==> src/rtl/rx_comb_decimation.sv <==
// Polyphase decimate-by-4 FIR for the Rx path: 16-tap delay line, parallel
// constant multipliers and a 3-stage adder pipeline, one output per 4 inputs.

module rx_comb_tap #(
    parameter int                 IN_W = 11,
    parameter logic signed [IN_W-1:0] COEF = '0
) (
    input  logic                     clk,
    input  logic                     rst_n,
    input  logic                     en,
    input  logic signed [IN_W-1:0]   x,
    output logic signed [2*IN_W-1:0] p
);
    localparam int PROD_W = 2 * IN_W;
    localparam logic signed [IN_W-1:0] C = COEF;

    always_ff @(posedge clk or negedge rst_n) begin
        if (!rst_n)  p <= '0;
        else if (en) p <= PROD_W'(x) * PROD_W'(C);
    end
endmodule

module rx_comb_decimation #(
    parameter int IN_W  = 11,
    parameter int OUT_W = 23,
    parameter logic [16*IN_W-1:0] COEFFS = {11'sd4, 11'sd20, 11'sd52, 11'sd100,
                                            11'sd156, 11'sd204, 11'sd244, 11'sd284,
                                            11'sd284, 11'sd244, 11'sd204, 11'sd156,
                                            11'sd100, 11'sd52, 11'sd20, 11'sd4}
) (
    input  logic                    clk,
    input  logic                    rst_n,
    input  logic signed [IN_W-1:0]  in_comb,
    input  logic                    in_valid,
    input  logic                    ph_clr,
    output logic signed [OUT_W-1:0] out_data,
    output logic                    out_valid
);
    localparam int NTAP   = 16;
    localparam int NBR    = 4;
    localparam int PROD_W = 2 * IN_W;
    localparam int BR_W   = PROD_W + 2;
    localparam int SUM_W  = BR_W + 2;
    localparam int STAGES = 4;

    logic [NTAP-1:0][IN_W-1:0]   taps;
    logic [NTAP-1:0][PROD_W-1:0] prod;
    logic [NBR-1:0][BR_W-1:0]    br, br_nx;
    logic [SUM_W-1:0]            sum;
    logic [1:0]                  phase;
    logic                        launch;
    // [1] launched, [2] products valid, [3] branch sums valid, [4] output pulse
    logic [STAGES:1]             vld_pipe;

    assign launch    = in_valid && !ph_clr && (phase == 2'd3);
    assign out_valid = vld_pipe[STAGES];

    always_ff @(posedge clk or negedge rst_n) begin
        if (!rst_n) begin
            taps     <= '0;
            phase    <= '0;
            vld_pipe <= '0;
        end else if (ph_clr) begin
            taps     <= '0;
            phase    <= '0;
            vld_pipe <= '0;
        end else begin
            vld_pipe <= {vld_pipe[STAGES-1:1], launch};
            if (in_valid) begin
                taps  <= {taps[NTAP-2:0], in_comb};
                phase <= phase + 2'd1;
            end
        end
    end

    // h[0] sits in the MSBs of COEFFS and multiplies the newest sample
    for (genvar k = 0; k < NTAP; k++) begin : g_tap
        rx_comb_tap #(
            .IN_W (IN_W),
            .COEF (COEFFS[(NTAP-1-k)*IN_W +: IN_W])
        ) u_tap (
            .clk   (clk),
            .rst_n (rst_n),
            .en    (vld_pipe[1]),
            .x     (taps[k]),
            .p     (prod[k])
        );
    end

    always_comb begin
        br_nx = '0;
        for (int b = 0; b < NBR; b++) begin
            br_nx[b] = BR_W'($signed(prod[4*b]))   + BR_W'($signed(prod[4*b+1]))
                     + BR_W'($signed(prod[4*b+2])) + BR_W'($signed(prod[4*b+3]));
        end
    end

    always_comb begin
        sum = '0;
        for (int b = 0; b < NBR; b++) sum = sum + SUM_W'($signed(br[b]));
    end

    always_ff @(posedge clk or negedge rst_n) begin
        if (!rst_n) begin
            br       <= '0;
            out_data <= '0;
        end else begin
            if (vld_pipe[2])            br       <= br_nx;
            if (vld_pipe[3] && !ph_clr) out_data <= sum[OUT_W-1:0];
        end
    end
endmodule

==> config.mk <==
export PLATFORM = ihp-sg13g2
export DESIGN_NAME = rx_comb_decimation
export DESIGN_NICKNAME = d
export VERILOG_FILES = /design/src/rtl/rx_comb_decimation.sv
export SDC_FILE = /design/constraint.sdc
export NUM_CORES = 2
export LEC_CHECK = 0
export ABC_AREA = 1
export BUFFER_PORTS_ARGS = -buffer_cell sg13g2_buf_1
export CAP_MARGIN = 5
export CORE_MARGIN = 20
export CORE_UTILIZATION = 65
export DETAILED_ROUTE_END_ITERATION = 12
export HOLD_SLACK_MARGIN = 0.08
export PLACE_DENSITY = 0.8
export SLEW_MARGIN = 20
export SYNTH_ARGS = -nofsm -noshare
export SYNTH_HDL_FRONTEND = slang
export SYNTH_SLANG_ARGS = --single-unit
==> constraint.sdc <==
create_clock -name clk -period 3 [get_ports clk]
set_input_delay 0.15 -clock clk [delete_from_list [all_inputs] [get_ports clk]]
set_output_delay 0.15 -clock clk [all_outputs]
set_load 0.005 [all_outputs]
Word level (Yosys, flattened, before mapping)
Cells that the tools add are included.

Multiplexer cells: 5. Add/subtract/negate cells: 16. Equal/unequal tests: 1. $mul: 14. Reduce and logical (&&, ||, !) cells: 5.

Operators with widths (number): $mux 176 (2); $mul 11x7->18 const B (6); $add 23x23->23 (2); $add 21x20->22 (2); $mul 11x8->19 const B (2); $mul 11x6->17 const B (2); $mul 11x5->16 const B (2); $mul 11x4->15 const B (2); $add 20x23->23 (1); $add 22x20->23 (1); $add 22x21->23 (1); $add 23x20->23 (1); $add 21x13->22 (1); $add 20x17->21 (1); $add 20x20->21 (1); $add 19x18->20 (1); $add 19x19->20 (1); $add 18x18->19 (1); $add 13x17->18 (1); $mux 2 (2); $mux 4 (1); $logic_and 1x1->1 (3); $add 2x1->2 const B (1); $eq 2x2->1 const B (1); 2 further kinds (2).

Output and inout port bits: 24. Input bits: 15. Register bits: 557.

Depth between registers and ports, before layout
Depth after elaboration: 4. Gate-level depth with buffers: 36.

Modules after synthesis
Synthesis repeated with hierarchy kept, for this count alone.

Cells, all modules: 6851. Area, all modules: 84883.3 um^2.

By module, submodules not included: rx_comb_decimation (times used 1, area an instance 39038.6 um^2, seq. area each 14549.7 um^2, cells each 2949); rx_comb_tap (g_tap[6].u_tap ...) (times used 2, area an instance 4577.6 um^2, seq. area each 832.8 um^2, cells each 421); rx_comb_tap (g_tap[10].u_tap ...) (times used 2, area an instance 3804.8 um^2, seq. area each 832.8 um^2, cells each 345); rx_comb_tap (g_tap[7].u_tap ...) (times used 2, area an instance 3730.3 um^2, seq. area each 881.8 um^2, cells each 330); rx_comb_tap (g_tap[11].u_tap ...) (times used 2, area an instance 3202.3 um^2, seq. area each 832.8 um^2, cells each 272); rx_comb_tap (g_tap[12].u_tap ...) (times used 2, area an instance 2710.6 um^2, seq. area each 783.8 um^2, cells each 227); rx_comb_tap (g_tap[13].u_tap ...) (times used 2, area an instance 2275.2 um^2, seq. area each 734.8 um^2, cells each 185); rx_comb_tap (g_tap[14].u_tap ...) (times used 2, area an instance 1603.9 um^2, seq. area each 685.8 um^2, cells each 112); rx_comb_tap (g_tap[0].u_tap ...) (times used 2, area an instance 1017.9 um^2, seq. area each 538.9 um^2, cells each 59).

Least setup slack after synthesis
Ideal clock, no wire load.

Kind: flip-flop to flip-flop. From: register taps[110] (netlist bit). To: register g_tap[10].u_tap.p[17]. Cell stages (with the launch flop): 26. Required time: 2880 ps. Buffers on the path: 2. Clock period less this slack: 2332 ps. Slack: 668 ps. Library setup time: 120 ps. Arrival: 2212 ps. Path through: dfrbpq_1 -> buf_8 -> inv_4 -> nand2_1 -> xnor2_1 -> xnor2_1 -> xnor2_1 -> xor2_1 -> xnor2_1 -> xor2_1 -> nor2_1 -> nor3_1 -> nor2b_1 -> o21ai_1 -> o21ai_1 -> a21o_1 -> nand2_1 -> nand3_1 -> and2_1 -> buf_2 -> nand2b_1 -> nand3_1 -> nand2_1 -> nand2b_1 -> nand3_1 -> nand2_1.

Word-level cells in the longest chain between the ends: 1.

RTL lines: from (decl) (RTL line 46) `logic [NTAP-1:0][IN_W-1:0] taps;`; from (signal assigned) (RTL line 70) `taps <= {taps[NTAP-2:0], in_comb};`; $mul 11x7->18 (RTL line 19) `else if (en) p <= PROD_W'(x) * PROD_W'(C);`; to (signal assigned) (RTL line 19); to (decl) (RTL line 12) `output logic signed [2*IN_W-1:0] p`.

Every way passes these cells. A chain may end at the register's enable or synchronous reset.

Final worst setup path
From: register taps[44] (netlist bit). To: register g_tap[4].u_tap.p[16].

Word-level cells in the longest chain between the ends: 1.

RTL lines (RTL line): $mul 11x7->18 (19); to (signal assigned) (19); to (decl) (12).

Every way passes these cells.

==> results_dict.tcl <==
set metrics [dict create \
    cts_tree "built" \
    clkLatencyLatePin_ns 0.34 \
    grtUsageTotal_pct 12.3 \
    pre_cts_ws_ns 0.309 \
    syn_avg_cell_area_sq_um 13.0 \
    tightest_slew_ns 0.656 \
    die_w_um 377 \
    drive_above_1_share_pct 3.07 \
    dieArea_sq_mm 0.142 \
    endpoint_kind "flip-flop" \
    setup_viol_count_final 0 \
    final_core_util_pct 70.0 \
    hold_violations 0 \
    synthMuxAreaShare_pct 0.196 \
    drv_slew 0 \
    min_period_ns 2.76 \
    routedWlPerCell_um 23.2 \
    n_antenna_cell 0 \
    ys_seq_area_share_pct 35.1 \
    crit_start "taps[44]$_DFFE_PN0P_" \
    cellPowerDensity_mw_per_mm2 475 \
    drt_iter0_drc 1759 \
    overflow 0 \
    cts-root-buf "buf_16" \
    worstPathRequired_ns 3.22 \
    rows 88 \
    total_power_mw 37.3 \
    clkTransAtPathRegs_ns 0.03 \
    grt_pass1_wl_um 216000 \
    synth-seq-cells 531 \
    routed_wirelength_um 135000 \
    clock-sinks 531 \
    coreArea_sq_mm 0.112 \
    place_inst 5712 \
    yosysWarnings 1 \
    synthSimpleGateAreaFrac_pct 23.5 \
    status "finished, violations left" \
    grt_pass1_vias 34484 \
    p_leak_nw 2540 \
    numCtsBuffers 84 \
    synth_top_flop_cell "dfrbpq_1" \
    synthCells 5690 \
    violations "max-fanout violations" \
    critical_path_class "flip-flop to flip-flop" \
    drv_fanout 1 \
    hold_start "in_valid" \
    drc 0 \
    layoutNonFillerInstCount 5829 \
    start_util_pct 66.0 \
    netlist_area_sq_mm 0.0740 \
    nets 5832 \
    die-height_um 377 \
    first_pass_iters 5 \
    crit_fanout 7 \
    relSlewSlack_pct 73.8 \
    maxCapViolCount 0 \
    fmax_ghz 0.362 \
    num_vias 35062 \
    hpwlAfterDp_um 108000 \
    synth_compound_area_share_pct 14.0 \
    skew_ns 0.00995 \
    grt_start_max_net_pins 17 \
    layout_commonest_cell "nand2_1" \
    synthXorXnorAreaFrac_pct 19.6 \
    ir_drop_v 0.0391 \
    cts_max_path_buffers 3 \
    syn2layout_area_growth_pct 5.94 \
    detail-route-antenna-nets 0 \
    layout_common_cells "992 x nand2_1, 773 x xnor2_1, 563 x nor2_1" \
    fin_ws_ns 0.240 \
    synth_comb_area_leader "simple AND/OR/NAND/NOR gates" \
    cp-start-kind "flip-flop" \
    tap_cells 0 \
    r2r-start "taps[44]$_DFFE_PN0P_" \
    port_buffers 36 \
    pin_count 39 \
    gp_congestion 0.480 \
    hp-class "input port to flip-flop" \
    htree_levels 4 \
    crit_arrival_ns 2.98 \
    routed_via_density 6.02 \
    synthDistinctLibCells 35 \
    antenna_found_initial 0 \
    min_period_over_period_pct 92.0 \
    setup_tns_ns 0 \
]
worst paths after layout:
path                                                endpoint  slack [ns]  cells after the start
max                         g_tap[4].u_tap.p[16]$_DFFE_PN0P_        0.24                     21
min                                    taps[172]$_DFFE_PN0P_        0.16                      4
max reg2reg                 g_tap[4].u_tap.p[16]$_DFFE_PN0P_        0.24                     21
min reg2reg                g_tap[10].u_tap.p[17]$_DFFE_PN0P_        0.29                      2
max in group asynchronous   g_tap[5].u_tap.p[16]$_DFFE_PN0P_        1.71                      6
min in group asynchronous  g_tap[11].u_tap.p[14]$_DFFE_PN0P_        0.41                      2
cell type report:
class	instances	area (sq um)
tie cells	2	14.5
inverters	522	2870
repair buffers	348	2660
multi-input cells	4328	42400
fillers	5507	33700
clock buffers	98	4450
flip-flops and latches	531	26000
worst max-delay path, stage by stage (launching register included):
cell and delay [ns]:
dfrbpq_1 0.28, nand2_1 0.14, a21oi_1 0.10, xnor2_1 0.13, xnor2_1 0.15, xor2_1 0.17, a21oi_1 0.13, o21ai_1 0.19
o21ai_1 0.13, nand2_1 0.06, nand2_1 0.08, a21oi_1 0.12, nand2_1 0.07, o21ai_1 0.08, a21oi_1 0.14, nand2_1 0.05
and2_1 0.10, a21oi_1 0.10, o21ai_1 0.15, a21oi_1 0.12, o21ai_1 0.08, o21ai_1 0.06
registers in the layout, indices dropped and copies added, names as in the netlist:
name and cells:
br 78, g_tap.u_tap.p 250, out_data 21, phase 2, taps 176, vld_pipe 4
stage by stage:
| step | area [sq um] | hold WS [ns] |
|---|---|---|
| 2_1_floorplan | 74000 | 0.247 |
| 3_3_place_gp | 73700 | 0.272 |
| 3_5_place_dp | 73700 | 0.280 |
| 4_1_cts | 78400 | 0.0968 |
| 5_1_grt | 78400 | 0.132 |
| 6_report | 78400 | 0.165 |
cell families (layout without fill, tap and decap cells):
family / Yosys count / in the layout
other cells: 1 / 2
buf+inv: 830 / 968
simple gates: 2206 / 2206
flops: 531 / 531
mux: 8 / 8
compound gates: 1113 / 1113
xor+xnor: 1001 / 1001
synth_stat cells (9+ instances only):
cell	number	area [sq um]
and2_1	48	435
inv_2	9	65.3
nand2_1	992	7200
buf_1	251	1820
dfrbpq_1	531	26000
nor3_1	18	163
a21oi_1	562	5100
or2_1	46	417
inv_1	511	2780
nand2_2	45	490
nand2b_1	148	1340
buf_8	15	354
buf_2	23	209
buf_4	17	247
nand3b_1	12	152
xnor2_1	773	11200
nand3_1	135	1220
nor2_1	563	4090
o21ai_1	457	4150
a22oi_1	49	532
xor2_1	228	3310
a21o_1	40	508
nor2b_1	180	1630
power by group:
group          switching [mW]  total, mW  internal, mW
Combinational            10.1       17.0          6.89
Clock                    2.26       7.00          4.74
Sequential               1.13       13.3          12.1
Total                    13.5       37.3          23.8
repair_timing:
action | in CTS | in global routing
gates resized for setup | 0 | 1
hold endpoints to repair | 13 | 0
setup buffers | 0 | 7
hold buffers | 12 | 0
endpoints found under the setup margin | 0 | 7
layer usage:
metal   share of wire (%)  track usage [%]  wire length, um
Metal5              0.087                0              118
Metal4                4.2            0.333             5610
Metal3                 44             19.7            59300
Metal2                 52             30.1            70200
(Power assumes the default switching activity.)
